This run uses the ASAP7 PDK with modified .lib files. The gates' delay, capacitance and power values were changed, so the results differ from those of the original ASAP7. The other PDK files (.lef, .gds, wire RC) are unchanged.

**src/rtl/ex_mem_skid_reg_pkg.sv**
```systemverilog
// Shared EX/MEM stage types: the pipeline payload record and the skid-buffer occupancy encoding.
package ex_mem_skid_reg_pkg;

  localparam int DEF_XLEN    = 32;
  localparam int DEF_RADDR_W = 5;

  typedef enum logic [1:0] {
    OCC_EMPTY = 2'd0,
    OCC_ONE   = 2'd1,
    OCC_FULL  = 2'd2
  } occ_e;

  typedef struct packed {
    logic [DEF_XLEN-1:0]    pc;
    logic [DEF_XLEN-1:0]    result;
    logic [DEF_XLEN-1:0]    rs2_data;
    logic [DEF_RADDR_W-1:0] rd;
    logic                   reg_write;
    logic                   mem_read;
    logic                   mem_write;
    logic [2:0]             funct3;
  } ex_mem_payload_t;

endpackage

```
**src/rtl/ex_mem_skid_reg_skid.sv**
```systemverilog
// Generic two-slot skid buffer: registered in_ready, strict FIFO order, flush clears both slots.
module skid_buffer
  import ex_mem_skid_reg_pkg::*;
#(
  parameter int W = 8
) (
  input  logic         clk,
  input  logic         reset,
  input  logic         flush,
  input  logic         in_valid,
  output logic         in_ready,
  input  logic [W-1:0] in_data,
  output logic         out_valid,
  input  logic         out_ready,
  output logic [W-1:0] out_data,
  output logic [1:0]   occupancy
);

  occ_e         state;
  occ_e         state_nxt;
  logic [W-1:0] skid;
  logic         accept;
  logic         drain;
  logic         load_head_in;
  logic         load_head_skid;
  logic         load_skid;

  assign accept    = in_valid & in_ready;
  assign drain     = out_valid & out_ready;
  assign occupancy = state;

  // Next occupancy and which slot loads what; flush discards the incoming op.
  always_comb begin
    state_nxt      = state;
    load_head_in   = 1'b0;
    load_head_skid = 1'b0;
    load_skid      = 1'b0;
    if (flush) begin
      state_nxt = OCC_EMPTY;
    end else begin
      case (state)
        OCC_EMPTY: begin
          if (accept) begin
            state_nxt    = OCC_ONE;
            load_head_in = 1'b1;
          end else begin
            state_nxt = OCC_EMPTY;
          end
        end
        OCC_ONE: begin
          if (accept && !drain) begin
            state_nxt = OCC_FULL;
            load_skid = 1'b1;
          end else if (accept && drain) begin
            state_nxt    = OCC_ONE;
            load_head_in = 1'b1;
          end else if (drain) begin
            state_nxt = OCC_EMPTY;
          end else begin
            state_nxt = OCC_ONE;
          end
        end
        OCC_FULL: begin
          if (drain) begin
            state_nxt      = OCC_ONE;
            load_head_skid = 1'b1;
          end else begin
            state_nxt = OCC_FULL;
          end
        end
        default: state_nxt = OCC_EMPTY;
      endcase
    end
  end

  // Valids and ready are decoded from next state so all handshake outputs come straight from flops.
  always_ff @(posedge clk or posedge reset) begin
    if (reset) begin
      state     <= OCC_EMPTY;
      in_ready  <= 1'b1;
      out_valid <= 1'b0;
      out_data  <= '0;
      skid      <= '0;
    end else begin
      state     <= state_nxt;
      in_ready  <= (state_nxt != OCC_FULL);
      out_valid <= (state_nxt != OCC_EMPTY);
      if (load_head_in) begin
        out_data <= in_data;
      end else if (load_head_skid) begin
        out_data <= skid;
      end
      if (load_skid) begin
        skid <= in_data;
      end
    end
  end

endmodule

```
**src/rtl/ex_mem_skid_reg.sv**
```systemverilog
// EX->MEM pipeline register built on a two-slot skid buffer, with EX->EX forwarding tap and stall counter.
module ex_mem_skid_reg
  import ex_mem_skid_reg_pkg::*;
#(
  parameter int XLEN    = DEF_XLEN,
  parameter int RADDR_W = DEF_RADDR_W,
  parameter int CNT_W   = 16
) (
  input  logic               clk,
  input  logic               reset,
  input  logic               flush,
  input  logic               ex_valid,
  output logic               ex_ready,
  input  logic [XLEN-1:0]    ex_pc,
  input  logic [XLEN-1:0]    ex_result,
  input  logic [XLEN-1:0]    ex_rs2_data,
  input  logic [RADDR_W-1:0] ex_rd,
  input  logic               ex_reg_write,
  input  logic               ex_mem_read,
  input  logic               ex_mem_write,
  input  logic [2:0]         ex_funct3,
  output logic               mem_valid,
  input  logic               mem_ready,
  output logic [XLEN-1:0]    mem_pc,
  output logic [XLEN-1:0]    mem_result,
  output logic [XLEN-1:0]    mem_rs2_data,
  output logic [RADDR_W-1:0] mem_rd,
  output logic               mem_reg_write,
  output logic               mem_mem_read,
  output logic               mem_mem_write,
  output logic [2:0]         mem_funct3,
  output logic               fwd_valid,
  output logic [RADDR_W-1:0] fwd_rd,
  output logic [XLEN-1:0]    fwd_data,
  output logic [1:0]         occupancy,
  output logic [CNT_W-1:0]   stall_cycles
);

  localparam int W = 3 * XLEN + RADDR_W + 6;

  logic [W-1:0] in_data;
  logic [W-1:0] head_data;

  assign in_data = {ex_pc, ex_result, ex_rs2_data, ex_rd,
                    ex_reg_write, ex_mem_read, ex_mem_write, ex_funct3};
  assign {mem_pc, mem_result, mem_rs2_data, mem_rd,
          mem_reg_write, mem_mem_read, mem_mem_write, mem_funct3} = head_data;

  skid_buffer #(.W(W)) u_skid (
    .clk       (clk),
    .reset     (reset),
    .flush     (flush),
    .in_valid  (ex_valid),
    .in_ready  (ex_ready),
    .in_data   (in_data),
    .out_valid (mem_valid),
    .out_ready (mem_ready),
    .out_data  (head_data),
    .occupancy (occupancy)
  );

  // x0 is hard-wired zero, so it is never a forwarding source.
  assign fwd_valid = mem_valid & mem_reg_write & (mem_rd != '0);
  assign fwd_rd    = mem_rd;
  assign fwd_data  = mem_result;

  // Saturating count of cycles where MEM holds off a valid head; survives flush.
  always_ff @(posedge clk or posedge reset) begin
    if (reset) begin
      stall_cycles <= '0;
    end else if (mem_valid && !mem_ready && (stall_cycles != {CNT_W{1'b1}})) begin
      stall_cycles <= stall_cycles + CNT_W'(1);
    end
  end

endmodule
```
**config.mk**
```make
export PLATFORM = asap7
export DESIGN_NAME = ex_mem_skid_reg
export DESIGN_NICKNAME = d
export VERILOG_FILES = /design/src/rtl/ex_mem_skid_reg_pkg.sv /design/src/rtl/ex_mem_skid_reg_skid.sv /design/src/rtl/ex_mem_skid_reg.sv
export SDC_FILE = /design/constraint.sdc
export NUM_CORES = 1
export LEC_CHECK = 0
export BC_NLDM_LIB_FILES = /design/modified/asap7sc7p5t_AO_RVT_FF_nldm_211120.lib /design/modified/asap7sc7p5t_INVBUF_RVT_FF_nldm_220122.lib /design/modified/asap7sc7p5t_OA_RVT_FF_nldm_211120.lib /design/modified/asap7sc7p5t_SIMPLE_RVT_FF_nldm_211120.lib /design/modified/asap7sc7p5t_SEQ_RVT_FF_nldm_220123.lib
export BUFFER_PORTS_ARGS = -buffer_cell BUFx2_ASAP7_75t_R
export CORE_MARGIN = 1
export CORE_UTILIZATION = 31
export CORNER = BC
export DETAILED_ROUTE_END_ITERATION = 8
export PLACE_DENSITY = 0.51
export SLEW_MARGIN = 40
export SYNTH_ARGS = -nofsm -noshare
export SYNTH_HDL_FRONTEND = slang
export SYNTH_HIERARCHICAL = 1
export SYNTH_MINIMUM_KEEP_SIZE = 0
export SYNTH_SLANG_ARGS = --single-unit
```
**constraint.sdc**
```tcl
# times in ps, capacitances in fF
create_clock -name clk -period 1690 [get_ports clk]
set_input_delay 169 -clock clk [delete_from_list [all_inputs] [get_ports clk]]
set_output_delay 169 -clock clk [all_outputs]
set_load 0.5 [all_outputs]
```
**asap7_excerpts/config.mk**
```make
# Some lines of asap7/config.mk
# The design's config.mk overrides what is set with ?=.
export DONT_USE_CELLS          = *x1p*_ASAP7* *xp*_ASAP7*
export DONT_USE_CELLS          += SDF* ICG*
export MIN_ROUTING_LAYER       ?= M2
export MIN_CLK_ROUTING_LAYER   ?= M4
export MAX_ROUTING_LAYER       ?= M7
```
**asap7_excerpts/tech.lef**
```lef
# Some lines of asap7/lef/asap7_tech_1x_201209.lef
LAYER M1
  TYPE ROUTING ;
  DIRECTION VERTICAL ;
  PITCH 0.036 ;
  WIDTH 0.018 ;
END M1
LAYER M2
  TYPE ROUTING ;
  DIRECTION HORIZONTAL ;
  WIDTH 0.018 ;
  PITCH 0.045 0.036 ;
END M2
LAYER M3
  TYPE ROUTING ;
  DIRECTION VERTICAL ;
  PITCH 0.036 ;
  WIDTH 0.018 ;
END M3
LAYER M4
  TYPE ROUTING ;
  DIRECTION HORIZONTAL ;
  PITCH 0.048 ;
  WIDTH 0.024 ;
END M4
LAYER M5
  TYPE ROUTING ;
  DIRECTION VERTICAL ;
  PITCH 0.048 ;
  WIDTH 0.024 ;
END M5
LAYER M6
  TYPE ROUTING ;
  DIRECTION HORIZONTAL ;
  PITCH 0.064 ;
  WIDTH 0.032 ;
END M6
LAYER M7
  TYPE ROUTING ;
  DIRECTION VERTICAL ;
  PITCH 0.064 ;
  WIDTH 0.032 ;
  TYPE ROUTING ;
  DIRECTION VERTICAL ;
END M7
# Some lines of asap7/lef/asap7sc7p5t_28_R_1x_220121a.lef
SITE asap7sc7p5t
  CLASS CORE ;
  SIZE 0.054 BY 0.270 ;
END asap7sc7p5t
```
**asap7_excerpts/setRC.tcl**
```tcl
# Some lines of asap7/setRC.tcl
# kohm/um and fF/um, for estimates until the routed wires are extracted.
set_layer_rc -layer M2 -resistance 4.62311E-02 -capacitance 1.84542E-01
set_layer_rc -layer M3 -resistance 3.63251E-02 -capacitance 1.53955E-01
set_layer_rc -layer M4 -resistance 2.03083E-02 -capacitance 1.89434E-01
set_layer_rc -layer M5 -resistance 1.93005E-02 -capacitance 1.71593E-01
set_layer_rc -layer M6 -resistance 1.18619E-02 -capacitance 1.76146E-01
set_layer_rc -layer M7 -resistance 1.25311E-02 -capacitance 1.47030E-01
set_wire_rc -signal -resistance 3.23151E-02 -capacitance 1.73323E-01
set_wire_rc -clock -resistance 5.13971E-02 -capacitance 1.44549E-01
```
**asap7_excerpts/modified/cells.lib**
```liberty
/* Modified .lib (not the original ASAP7 values) */
/* An excerpt, not the whole library; the values are the modified ones that the flow read. It holds,
   for a selection of cell families, the type with the most instances after synthesis (run 1). Some
   cells of the worst setup path after synthesis (run 1) are included. Some of that path's arcs have
   their delay table, with only the index points near the path's slews and loads. Of an arc's
   conditions, only those that set its delay on the path are kept. Further tables are examples, with
   their first few index points only. All files have the units and conditions of the first.
   Everything else is left out. */
/* /design/modified/asap7sc7p5t_AO_RVT_FF_nldm_211120.lib (modified) */
library (asap7sc7p5t_AO_RVT_FF_nldm_211120) {
  delay_model : table_lookup;
  capacitive_load_unit (1,ff);
  leakage_power_unit : "1pW";
  time_unit : "1ps";
  voltage_unit : "1V";
  nom_voltage : 0.77;
  lu_table_template (delay_template_7x7_x1) {
    variable_1 : input_net_transition;
    variable_2 : total_output_net_capacitance;
  }
  power_lut_template (power_template_7x7_x1) {
    variable_1 : input_transition_time;
    variable_2 : total_output_net_capacitance;
  }
  cell (AO32x1_ASAP7_75t_R) {
    area : 0.11664;
    pin (Y) {
      direction : output;
      function : "(A1 * A2 * A3) + (B1 * B2)";
      max_capacitance : 46.08;
      timing () {
        related_pin : "A3";
        timing_sense : positive_unate;
        timing_type : combinational;
        when : "(A1 * A2 * !B1 * !B2)";
        cell_rise (delay_template_7x7_x1) {
          index_1 ("10, 20");
          index_2 ("0.72, 1.44");
          values ( \
            "12.6646, 14.4604", \
            "13.5424, 15.3361" \
          );
        }
      }
    }
    pin (A1) {
      direction : input;
      capacitance : 0.761628;
    }
    pin (A2) {
      direction : input;
      capacitance : 0.64354;
    }
    pin (A3) {
      direction : input;
      capacitance : 0.708904;
    }
    pin (B1) {
      direction : input;
      capacitance : 0.665695;
    }
    pin (B2) {
      direction : input;
      capacitance : 0.607032;
    }
  }
  cell (AOI22x1_ASAP7_75t_R) {
    area : 0.1458;
    leakage_power () {
      value : 168.103;
    }
    pin (Y) {
      direction : output;
      function : "(!A1 * !B1) + (!A1 * !B2) + (!A2 * !B1) + (!A2 * !B2)";
      max_capacitance : 46.08;
      internal_power () {
        related_pin : "B2";
        when : "(!A1 * !A2 * B1)";
        rise_power (power_template_7x7_x1) {
          index_1 ("5, 10");
          index_2 ("0.72, 1.44");
          values ( \
            "0.903236, 0.914711", \
            "0.885115, 0.896917" \
          );
        }
      }
    }
    pin (A1) {
      direction : input;
      capacitance : 1.64251;
    }
    pin (A2) {
      direction : input;
      capacitance : 1.8289;
    }
    pin (B1) {
      direction : input;
      capacitance : 1.51137;
    }
    pin (B2) {
      direction : input;
      capacitance : 1.71053;
    }
  }
}
/* /design/modified/asap7sc7p5t_INVBUF_RVT_FF_nldm_220122.lib (modified) */
library (asap7sc7p5t_INVBUF_RVT_FF_nldm_211120) {
  lu_table_template (delay_template_7x7_x1) {
    variable_1 : input_net_transition;
    variable_2 : total_output_net_capacitance;
  }
  cell (BUFx2_ASAP7_75t_R) {
    area : 0.0729;
    leakage_power () {
      value : 101.765;
    }
    pin (Y) {
      direction : output;
      function : "A";
      max_capacitance : 92.16;
      timing () {
        related_pin : "A";
        timing_sense : positive_unate;
        timing_type : combinational;
        cell_rise (delay_template_7x7_x1) {
          index_1 ("5, 10, 20, 40");
          index_2 ("5.76, 11.52");
          values ( \
            "13.2804, 18.6348", \
            "14.342, 19.6954", \
            "16.2104, 21.5631", \
            "18.8306, 24.2343" \
          );
        }
      }
    }
    pin (A) {
      direction : input;
      capacitance : 0.588583;
    }
  }
  cell (INVx1_ASAP7_75t_R) {
    area : 0.04374;
    leakage_power () {
      value : 23.8098;
    }
    pin (Y) {
      direction : output;
      function : "!A";
      max_capacitance : 46.08;
      timing () {
        related_pin : "A";
        timing_sense : negative_unate;
        timing_type : combinational;
        cell_rise (delay_template_7x7_x1) {
          index_1 ("5, 10, 20");
          index_2 ("1.44, 2.88, 5.76");
          values ( \
            "5.47127, 8.42272, 14.2441", \
            "6.75476, 9.69291, 15.5446", \
            "8.89704, 12.3772, 18.232" \
          );
        }
      }
    }
    pin (A) {
      direction : input;
      capacitance : 0.868319;
    }
  }
}
/* /design/modified/asap7sc7p5t_OA_RVT_FF_nldm_211120.lib (modified) */
library (asap7sc7p5t_OA_RVT_FF_nldm_211120) {
  lu_table_template (delay_template_7x7_x1) {
    variable_1 : input_net_transition;
    variable_2 : total_output_net_capacitance;
  }
  power_lut_template (power_template_7x7_x1) {
    variable_1 : input_transition_time;
    variable_2 : total_output_net_capacitance;
  }
  cell (OA21x2_ASAP7_75t_R) {
    area : 0.10206;
    leakage_power () {
      value : 145.623;
    }
    pin (Y) {
      direction : output;
      function : "(A1 * B) + (A2 * B)";
      max_capacitance : 92.16;
      timing () {
        related_pin : "A1";
        timing_sense : positive_unate;
        timing_type : combinational;
        cell_rise (delay_template_7x7_x1) {
          index_1 ("5, 10, 20");
          index_2 ("1.44, 2.88");
          values ( \
            "11.9929, 13.9333", \
            "13.1135, 15.0544", \
            "15.262, 17.1829" \
          );
        }
      }
      internal_power () {
        related_pin : "B";
        when : "(!A1 * A2)";
        rise_power (power_template_7x7_x1) {
          index_1 ("5, 10");
          index_2 ("1.44, 2.88");
          values ( \
            "0.380292, 0.397891", \
            "0.369958, 0.386389" \
          );
        }
      }
    }
    pin (A1) {
      direction : input;
      capacitance : 0.636908;
    }
    pin (A2) {
      direction : input;
      capacitance : 0.667945;
    }
    pin (B) {
      direction : input;
      capacitance : 0.655411;
    }
  }
}
/* /design/modified/asap7sc7p5t_SIMPLE_RVT_FF_nldm_211120.lib (modified) */
library (asap7sc7p5t_SIMPLE_RVT_FF_nldm_250407) {
  lu_table_template (delay_template_7x7) {
    variable_1 : input_net_transition;
    variable_2 : total_output_net_capacitance;
  }
  cell (AND2x2_ASAP7_75t_R) {
    area : 0.08748;
    cell_leakage_power : 89.5617;
    leakage_power () {
      value : 89.5617;
    }
    pin (Y) {
      direction : output;
      function : "(A * B)";
      max_capacitance : 92.16;
    }
    pin (A) {
      direction : input;
      capacitance : 0.667322;
    }
    pin (B) {
      direction : input;
      capacitance : 0.680873;
    }
  }
  cell (AND4x1_ASAP7_75t_R) {
    area : 0.10206;
    pin (Y) {
      direction : output;
      function : "(A * B * C * D)";
      max_capacitance : 46.08;
      timing () {
        related_pin : "D";
        timing_sense : positive_unate;
        timing_type : combinational;
        cell_rise (delay_template_7x7) {
          index_1 ("5, 10");
          index_2 ("0.72, 1.44");
          values ( \
            "12.9244, 14.6567", \
            "13.2826, 15.0132" \
          );
        }
      }
    }
    pin (A) {
      direction : input;
      capacitance : 0.775956;
    }
    pin (B) {
      direction : input;
      capacitance : 0.724354;
    }
    pin (C) {
      direction : input;
      capacitance : 0.722291;
    }
    pin (D) {
      direction : input;
      capacitance : 0.743466;
    }
  }
  cell (NAND2x1_ASAP7_75t_R) {
    area : 0.08748;
    cell_leakage_power : 83.9762;
    leakage_power () {
      value : 83.9762;
    }
    pin (Y) {
      direction : output;
      function : "(!A) + (!B)";
      max_capacitance : 46.08;
      timing () {
        related_pin : "A";
        timing_sense : negative_unate;
        timing_type : combinational;
        cell_rise (delay_template_7x7) {
          index_1 ("5, 10, 20");
          index_2 ("0.72, 1.44, 2.88");
          values ( \
            "7.44474, 9.36691, 13.1033", \
            "9.01822, 10.9519, 14.7137", \
            "11.8025, 14.1033, 18.0134" \
          );
        }
      }
    }
    pin (A) {
      direction : input;
      capacitance : 1.35951;
    }
    pin (B) {
      direction : input;
      capacitance : 1.36149;
    }
  }
  cell (NOR3x1_ASAP7_75t_R) {
    area : 0.16038;
    cell_leakage_power : 58.184;
    leakage_power () {
      value : 58.184;
    }
    pin (Y) {
      direction : output;
      function : "(!A * !B * !C)";
      max_capacitance : 46.08;
      timing () {
        related_pin : "A";
        timing_sense : negative_unate;
        timing_type : combinational;
        cell_rise (delay_template_7x7) {
          index_1 ("5, 10, 20");
          index_2 ("0.72, 1.44");
          values ( \
            "3.99495, 5.22409", \
            "4.80632, 6.05193", \
            "5.8314, 7.4711" \
          );
        }
      }
    }
    pin (A) {
      direction : input;
      capacitance : 1.59311;
    }
    pin (B) {
      direction : input;
      capacitance : 1.5501;
    }
    pin (C) {
      direction : input;
      capacitance : 1.50649;
    }
  }
  cell (OR3x1_ASAP7_75t_R) {
    area : 0.08748;
    cell_leakage_power : 78.6312;
    leakage_power () {
      value : 78.6312;
    }
    pin (Y) {
      direction : output;
      function : "(A) + (B) + (C)";
      max_capacitance : 46.08;
      timing () {
        related_pin : "A";
        timing_sense : positive_unate;
        timing_type : combinational;
        cell_rise (delay_template_7x7) {
          index_1 ("5, 10");
          index_2 ("0.72, 1.44");
          values ( \
            "5.19248, 6.27437", \
            "5.92394, 7.00721" \
          );
        }
      }
    }
    pin (A) {
      direction : input;
      capacitance : 0.92171;
    }
    pin (B) {
      direction : input;
      capacitance : 0.864594;
    }
    pin (C) {
      direction : input;
      capacitance : 0.911238;
    }
  }
  cell (TIEHIx1_ASAP7_75t_R) {
    area : 0.04374;
    cell_leakage_power : 1.25403;
    leakage_power () {
      value : 1.25403;
    }
    pin (H) {
      direction : output;
      function : "1";
    }
  }
  cell (XNOR2x1_ASAP7_75t_R) {
    area : 0.17496;
    cell_leakage_power : 160.738;
    leakage_power () {
      value : 160.738;
    }
    pin (Y) {
      direction : output;
      function : "(A * B) + (!A * !B)";
      max_capacitance : 46.08;
      timing () {
        related_pin : "A";
        timing_sense : non_unate;
        timing_type : combinational;
        cell_rise (delay_template_7x7) {
          index_1 ("5, 10");
          index_2 ("0.72, 1.44, 2.88");
          values ( \
            "5.93072, 7.51542, 10.5606", \
            "7.18524, 8.74008, 11.7828" \
          );
        }
      }
    }
    pin (A) {
      direction : input;
      capacitance : 2.42096;
    }
    pin (B) {
      direction : input;
      capacitance : 2.44691;
    }
  }
}
/* /design/modified/asap7sc7p5t_SEQ_RVT_FF_nldm_220123.lib (modified) */
library (asap7sc7p5t_SEQ_RVT_FF_nldm_220123) {
  lu_table_template (delay_template_7x7) {
    variable_1 : input_net_transition;
    variable_2 : total_output_net_capacitance;
  }
  power_lut_template (passive_power_template_7x1) {
    variable_1 : input_transition_time;
  }
  cell (DFFASRHQNx1_ASAP7_75t_R) {
    area : 0.37908;
    leakage_power () {
      value : 186.858;
    }
    pin (QN) {
      direction : output;
      function : "IQN";
      max_capacitance : 46.08;
      timing () {
        related_pin : "CLK";
        timing_sense : non_unate;
        timing_type : rising_edge;
        cell_rise (delay_template_7x7) {
          index_1 ("5, 10, 20");
          index_2 ("0.72, 1.44");
          values ( \
            "19.9497, 21.8569", \
            "20.7679, 22.6805", \
            "22.2301, 24.143" \
          );
        }
      }
    }
    pin (CLK) {
      direction : input;
      capacitance : 0.724539;
      internal_power () {
        when : "(!D * !RESETN * !SETN * !QN)";
        rise_power (passive_power_template_7x1) {
          index_1 ("5, 10, 20");
          values ( \
            "0.398055, 0.392295, 0.386717" \
          );
        }
      }
    }
    pin (D) {
      direction : input;
      capacitance : 0.897738;
    }
    pin (RESETN) {
      direction : input;
      capacitance : 1.15619;
    }
    pin (SETN) {
      direction : input;
      capacitance : 1.67682;
    }
    ff (IQN,IQNN) {
      clear : "!SETN";
      clocked_on : "CLK";
      next_state : "!D";
      preset : "!RESETN";
    }
  }
}
```
Results with the modified .lib:
* Cells and area after synthesis (run 1), for the excerpt's cell types
** Cells by type
- INVx1 :: number 237, area of all instances 10.366 µm²
- DFFASRHQNx1 :: number 234, area of all instances 88.705 µm²
- OR3x1 :: number 112, area of all instances 9.798 µm²
- OA21x2 :: number 110, area of all instances 11.227 µm²
- NAND2x1 :: number 110, area of all instances 9.623 µm²
- AOI22x1 :: number 107, area of all instances 15.601 µm²
- AO32x1 :: number 107, area of all instances 12.480 µm²
- BUFx2 :: number 95, area of all instances 6.926 µm²
- XNOR2x1 :: number 6, area of all instances 1.050 µm²
- AND2x2 :: number 3, area of all instances 0.262 µm²
- NOR3x1 :: number 2, area of all instances 0.321 µm²
- AND4x1 :: number 2, area of all instances 0.204 µm²
- TIEHIx1 :: number 2, area of all instances 0.087 µm²
- other types (21) :: number 107, area of all instances 12.670 µm²
- total :: number 1234, area of all instances 179.319 µm²

* Cell delays on the worst setup path before layout (run 1)
Ideal clock, no wire load.
** Start of the path
- Kind :: input to register
- Input arrival :: 169.0 ps
** Arc by arc
- INVx1 :: pins A to Y, edge in and out fall to rise, input slew 0.0 ps, output load 1.85 fF, cell delay 5.0 ps, arrival at the output 174.0 ps
- AND4x1 :: pins D to Y, edge in and out rise to rise, input slew 9.1 ps, output load 0.71 fF, cell delay 13.2 ps, arrival at the output 187.2 ps
- BUFx3 :: pins A to Y, edge in and out rise to rise, input slew 6.2 ps, output load 4.26 fF, cell delay 10.4 ps, arrival at the output 197.6 ps
- BUFx2 :: pins A to Y, edge in and out rise to rise, input slew 8.1 ps, output load 10.29 fF, cell delay 18.2 ps, arrival at the output 215.7 ps
- BUFx2 :: pins A to Y, edge in and out rise to rise, input slew 22.9 ps, output load 7.09 fF, cell delay 17.8 ps, arrival at the output 233.6 ps
- AO32x1 :: pins A3 to Y, edge in and out rise to rise, input slew 16.6 ps, output load 0.90 fF, cell delay 13.7 ps, arrival at the output 247.3 ps
** End of the path
- Data arrival time :: 247.3 ps
- Data required time :: 1682.0 ps
- Setup slack :: 1434.8 ps

Results with the modified .lib:
==> metrics, run 1 <==
first-pass GRT wire length=~6600 µm; worst-path fanout max=between 90 and 100; Setup WS pre-CTS=around 1300 ps; placed instance count=roughly 1800; Critical Path Source Type=input pin; setup TNS=0 ps; n_diodes=0; Synth cell types=34; DP Area=a little over 200 µm²; All-Layer GR Usage=7.476%; router iterations before antenna repair=4; H-tree depth=1; Synth area leader=DFFASRHQNx1; Crit Path Category=in -> reg; area grow syn2layout=18.32%; I/O Buffers=between 200 and 300; die area=678.6 µm²; Final Cell Area=about 210 µm²; Final Non-Filler Cells=1816; CP max-delay cell=BUFx6f; Power, Total=1.024 mW; # DRC=0; run status=completed; RSZ-0062 raised after global routing=no; latest clock arrival within the worst-skew pair=45 ps; Final Util=approximately 37%; CTS tree=done; Peak VDD IR=roughly 1200 µV; mapped cell area=~180 µm²; Die Span Y=between 20 and 30 µm; Leakage Power=approximately 110 nW; DPL Wire Length=roughly 2800 µm; Worst path max stage delay=roughly 41 ps; M2 WL=about 1800 µm; Hold Path Class=reg -> reg; crit share post-route=between 20% and 30%; Most used DFF post-synth=DFFASRHQNx1; PwrDens=~4800 mW/mm²; Mapped Cells=1234; gr ovfl total=0; fin. max-slew vios=0; GRT Max-Usage Layer=M2; routability cong.=0.5452; WP buf/inv=3; Critical Path End Type=flip-flop; total wire length=about 4300 µm; M3 Usage GRT=between 10 and 15%; critical path's most frequent cell=BUFx6f; clk root buf=BUFx8; cts repair resizes=0; Slew headroom=23.91%; Worst Tran Pin Value=roughly 240 ps; Reg clk slew, reported paths=roughly 12 ps; via count=approximately 13000; GRT M2 Usage=between 15 and 20%; Peak Freq=between 2000 and 2500 MHz; final worst slack=approximately 1300 ps; Post CTS Setup Buffer Count=0; WL/cell=~2.4 µm; CP top delay family=buffers and inverters; clock buffer depth=3; starting density of the core=31.48%; vias per cell=7.192; initial drt markers=345; Mapped Avg Cell Area=roughly 0.15 µm²; Critical Path RT=about 1700 ps; DIE WIDTH=between 20 and 30 µm; std cell rows=88; crit path DAT=459 ps; clk_skew=about 5 ps; crit path cell chain=BUFx2 -> AO21x2 -> BUFx6f -> BUFx6f -> AOI22x1 -> AO32x1; TritonCTS Sinks=approximately 230; final count of hold timing violations=0; #FFs+latches synth=around 230; Core ar.=approximately 570 µm²; I/O Pins=around 280; reported max-cap violation count=0; CTS Hold Buffers Added=0; largest net degree at the start of global routing=a little under 100; Yosys warnings=33; hold slack=23.66 ps; Net count, final=roughly 1700; grt M4 use=2.378%; Async SR Flop Fraction=100.0%; post-route minimum period=~420 ps; M3 WL=slightly above 2000 µm; share of layout cells above drive strength 1=28.35%; cell with the most instances after synthesis=INVx1; post-route ant nets=0; Num CTS Buffers=16; top post-synthesis cells by area=DFFASRHQNx1 49%, AOI22x1 8.7%, AO32x1 7.0%; top cell type's share of synthesized area=between 40% and 50%; vias in the first global route=~12000; M4 routed WL=between 300 and 400 µm; register area share after synthesis=between 40% and 50%; top cells by count, synth=237 x INVx1, 234 x DFFASRHQNx1, 112 x OR3x1, 110 x NAND2x1, 110 x OA21x2; Final setup viols=0
-- per-layer routing --
layer	vias up	part of all wire, %
M2	7488	41
M1	4696	-
M7	-	0
M5	0	4.1
M4	162	8.2
M6	0	0
M3	714	47
-- sequential cells by signal (all words and copies together) (netlist names) --
register and cells:
u_skid/in_ready 1, stall_cycles 16, u_skid/out_data 107, u_skid/out_valid 1, u_skid/skid 107, u_skid/occupancy 2
-- report_power, final --
part | internal (mW) | total [mW] | leakage, nW | switching (mW)
clock network | 0.149 | 0.248 | 7.85 | 0.0993
registers | 0.361 | 0.441 | 27.1 | 0.0794
logic | 0.204 | 0.335 | 77.5 | 0.131
total | 0.714 | 1.02 | 112 | 0.310
-- worst register-to-register path: cells and delay by family (launching register included) --
kind / cells / stage delay [ps]
buffers and inverters: 3 / 159
AOI/OAI and AO/OA: 3 / 123
DFF: 1 / 26
-- path summary, 6_finish.rpt --
kind	depth (start not counted)	from	slack, ps	endpoint
setup / recovery	6	mem_ready	1267	u_skid/out_data[56]
hold / removal	1	stall_cycles[15]	24	stall_cycles[15]
setup reg to reg	6	u_skid/out_valid	1373	u_skid/out_data[56]
hold reg to reg	1	stall_cycles[15]	24	stall_cycles[15]
max in group asynchronous	3	reset	1444	u_skid/skid[19]
min in group asynchronous	2	reset	141	u_skid/out_data[14]
-- final cells by class --
| class | instances | area (µm²) |
|---|---|---|
| tie cells | 234 | 10.24 |
| clock inverters | 4 | 0.2916 |
| inverters | 241 | 10.63 |
| repair buffers | 296 | 24.26 |
| well taps | 176 | 5.132 |
| multi-input cells | 608 | 66.32 |
| flip-flops and latches | 234 | 88.70 |
| clock buffers | 23 | 6.590 |
| fillers | 2760 | 357.5 |
-- cell usage in the layout (no fill, tap or decap), types with 3 or more instances in the layout --
cell type | netlist | final
XNOR2x1 | 6 | 6
BUFx2 | 95 | 276
BUFx6f | 7 | 9
TIEHIx1 | 2 | 234
BUFx8 | 0 | 3
OR4x2 | 5 | 6
NAND2x1 | 110 | 110
INVx1 | 237 | 236
BUFx16f | 0 | 22
OA21x2 | 110 | 110
OR2x2 | 3 | 3
OR5x1 | 6 | 5
XNOR2x2 | 6 | 6
OAI21x1 | 3 | 3
INVx2 | 4 | 4
AO32x1 | 107 | 107
OR3x1 | 112 | 112
OR4x1 | 9 | 8
BUFx3 | 24 | 3
AND2x2 | 3 | 3
DFFASRHQNx1 | 234 | 234
INVx3 | 0 | 5
AOI22x1 | 107 | 107
AO21x1 | 5 | 4
-- kinds of logic after synthesis --
group                  synth area share, %
AND/OR/NAND/NOR                      13.14
XOR/XNOR                             1.122
AO/OA/AOI/OAI                        22.68
buffers and inverters                13.54
other                              0.04878
flip-flops                           49.47
Power figures use the tool's default switching activity.
==> run 2, diff against run 1 <==
- ABC_AREA: default -> 1
- PLACE_DENSITY: 0.51 -> 0.5
- clock period: 1690 -> 428 ps (I/O delays scaled with it)
Results with the modified .lib:
==> metrics, run 2 <==
run status=completed; initial drt markers=237; post-synthesis xor/xnor area fraction=less than 1%; Hold Path Class=in -> reg; TritonCTS Sinks=about 230; Num CTS Buffers=17; # DRC=0; Critical Path Source Type=flip-flop; I/O Pins=between 200 and 300; highest-count cells in the layout ignoring fill and taps=276 x BUFx2, 265 x INVx1, 234 x DFFASRHQNx1, 234 x TIEHIx1, 151 x OR2x2; Reg clk slew, reported paths=about 17 ps; first-pass GRT wire length=7168 µm; fin. max-slew vios=0; Mapped Avg Cell Area=about 0.14 µm²; largest family of logic cells by synthesized area=simple AND/OR/NAND/NOR gates; Critical Path RT=~460 ps; Mapped Cells=between 1000 and 1500; reported max-cap violation count=0; cell with the most instances after synthesis=INVx1; gr ovfl total=0; PwrDens=approximately 19000 mW/mm²; Async SR Flop Fraction=100.0%; std cell rows=92; setup TNS=0 ps; final count of hold timing violations=0; clock buffer depth=3; RSZ-0062 raised after global routing=no; top post-synthesis cells by area=DFFASRHQNx1 46%, NOR3x1 11%, OR2x2 6.8%; n_diodes=0; Leakage Power=~120 nW; starting density of the core=31.28%; top cells by count, synth=266 x INVx1, 234 x DFFASRHQNx1, 151 x OR2x2, 133 x NOR3x1, 130 x NOR2x1; Power, Total=around 4.4 mW; Critical Path End Type=flip-flop; worst-path fanout max=48; Slew headroom=a little under half; DP Area=roughly 220 µm²; mapped cell area=between 150 and 200 µm²; Net count, final=slightly below 2000; Final Cell Area=230.7 µm²; Post CTS Setup Buffer Count=0; via count=approximately 14000; Final setup viols=0; Die Span Y=roughly 27 µm; most common cell after layout, fill and taps aside=BUFx2; Final Util=between 30 and 40%; Worst Tran Pin Value=between 150 and 200 ps; post-route minimum period=~260 ps; H-tree depth=1; clk root buf=BUFx8; hold slack=about 5.8 ps; area grow syn2layout=18.77%; total wire length=4735 µm; CTS Hold Buffers Added=0; M3 WL=between 2000 and 2500 µm; M4 routed WL=338 µm; Adder-Cell Fraction of Synth Area=0%; routability cong.=0.5425; All-Layer GR Usage=7.624%; post-synthesis compound-gate area fraction=10.84%; Synth cell types=26; share of layout cells above drive strength 1=a little over a quarter; vias per cell=6.661; Crit Path Category=reg -> reg; M2 WL=2030 µm; Synth area leader=DFFASRHQNx1; register area share after synthesis=45.66%; WL/cell=2.319 µm; Yosys warnings=33; cts repair resizes=0; Peak Freq=roughly 3800 MHz; Most used DFF post-synth=DFFASRHQNx1; DIE WIDTH=between 20 and 30 µm; die area=730.8 µm²; largest net degree at the start of global routing=just under 80; top cell type's share of synthesized area=between 40% and 50%; top flop regs=u_skid/out_data: 107 flops, u_skid/skid: 107 flops, stall_cycles: 16 flops; crit share post-route=roughly three fifths; post-route ant nets=0; I/O Buffers=roughly 280; DPL Wire Length=approximately 3200 µm; router iterations before antenna repair=4; clk_skew=4.785 ps; CTS tree=done; vias in the first global route=roughly 13000; simple-gate share of the synthesized area=31.92%; crit path DAT=300 ps; Peak VDD IR=4786 µV; Core ar.=a little over 600 µm²; latest clock arrival within the worst-skew pair=around 46 ps; #FFs+latches synth=~230; Fillers=3100
[run 2: cell types whose count changed after synthesis, sizes merged, moves of 73 or more]
cell | before | now
AO21 | 5 | 109
AO32 | 107 | 0
AOI22 | 107 | 0
NAND2 | 110 | 2
NOR2 | 3 | 135
NOR3 | 2 | 133
OA21 | 110 | 2
OAI21 | 3 | 92
OR2 | 3 | 155
OR3 | 114 | 1
OR4 | 14 | 87
[run 2: cell type report]
| type | instances | area (µm²) | area share [%] |
|---|---|---|---|
| flip-flops and latches | 234 | 88.70 | 38.44 |
| multi-input cells | 787 | 83.62 | 36.24 |
| repair buffers | 305 | 23.47 | 10.17 |
| inverters | 269 | 11.87 | 5.143 |
| tie cells | 234 | 10.24 | 4.436 |
| clock buffers | 24 | 6.853 | 2.970 |
| well taps | 184 | 5.365 | 2.325 |
| clock inverters | 5 | 0.6269 | 0.2717 |
[run 2: final timing paths]
| path | depth (start not counted) | startpoint | endpoint | slack, ps |
|---|---|---|---|---|
| max in group asynchronous | 3 | reset | u_skid/in_ready | 306 |
| hold reg to reg | 1 | stall_cycles[15] | stall_cycles[15] | 24 |
| setup / recovery | 7 | u_skid/out_valid | u_skid/out_data[34] | 165 |
| min in group asynchronous | 2 | reset | u_skid/out_data[82] | 20 |
| hold / removal | 2 | ex_result[23] | u_skid/skid[66] | 6 |
| setup reg to reg | 7 | u_skid/out_valid | u_skid/out_data[34] | 165 |
[run 2: per-stage QoR]
step           std cells  setup slack (ps)
4_1_cts             2041             174.6
6_report            2042             164.9
3_5_place_dp        2012             137.7
5_1_grt             2042             156.6
3_3_place_gp        2010             140.6
2_1_floorplan       1655             96.41
[run 2: cell families after synthesis]
kind of cell	Yosys count
AND/OR/NAND/NOR	576
other	2
XOR/XNOR	3
AO/OA/AOI/OAI	208
flip-flops	234
buffers and inverters	400
[run 2: worst max-delay path, stage by stage (launching register included)]
cell	delay, ps
DFFASRHQNx1	29
NOR2x2	17
NOR2x1	15
BUFx3	37
NOR2x2	50
BUFx3	34
NOR3x1	9
OR2x2	8
[run 2: power by group]
group	switching (mW)	internal, mW
logic	0.661	0.964
registers	0.306	1.49
clock network	0.405	0.613
[run 2: layer usage]
metal	vias up	GRT usage, %	share of wire, %
M1	5070	-	-
M2	7687	18.90	43
M3	666	14.82	47
M4	178	2.061	7.1
M5	0	1.550	3.3
M6	0	0	0
M7	-	0	0
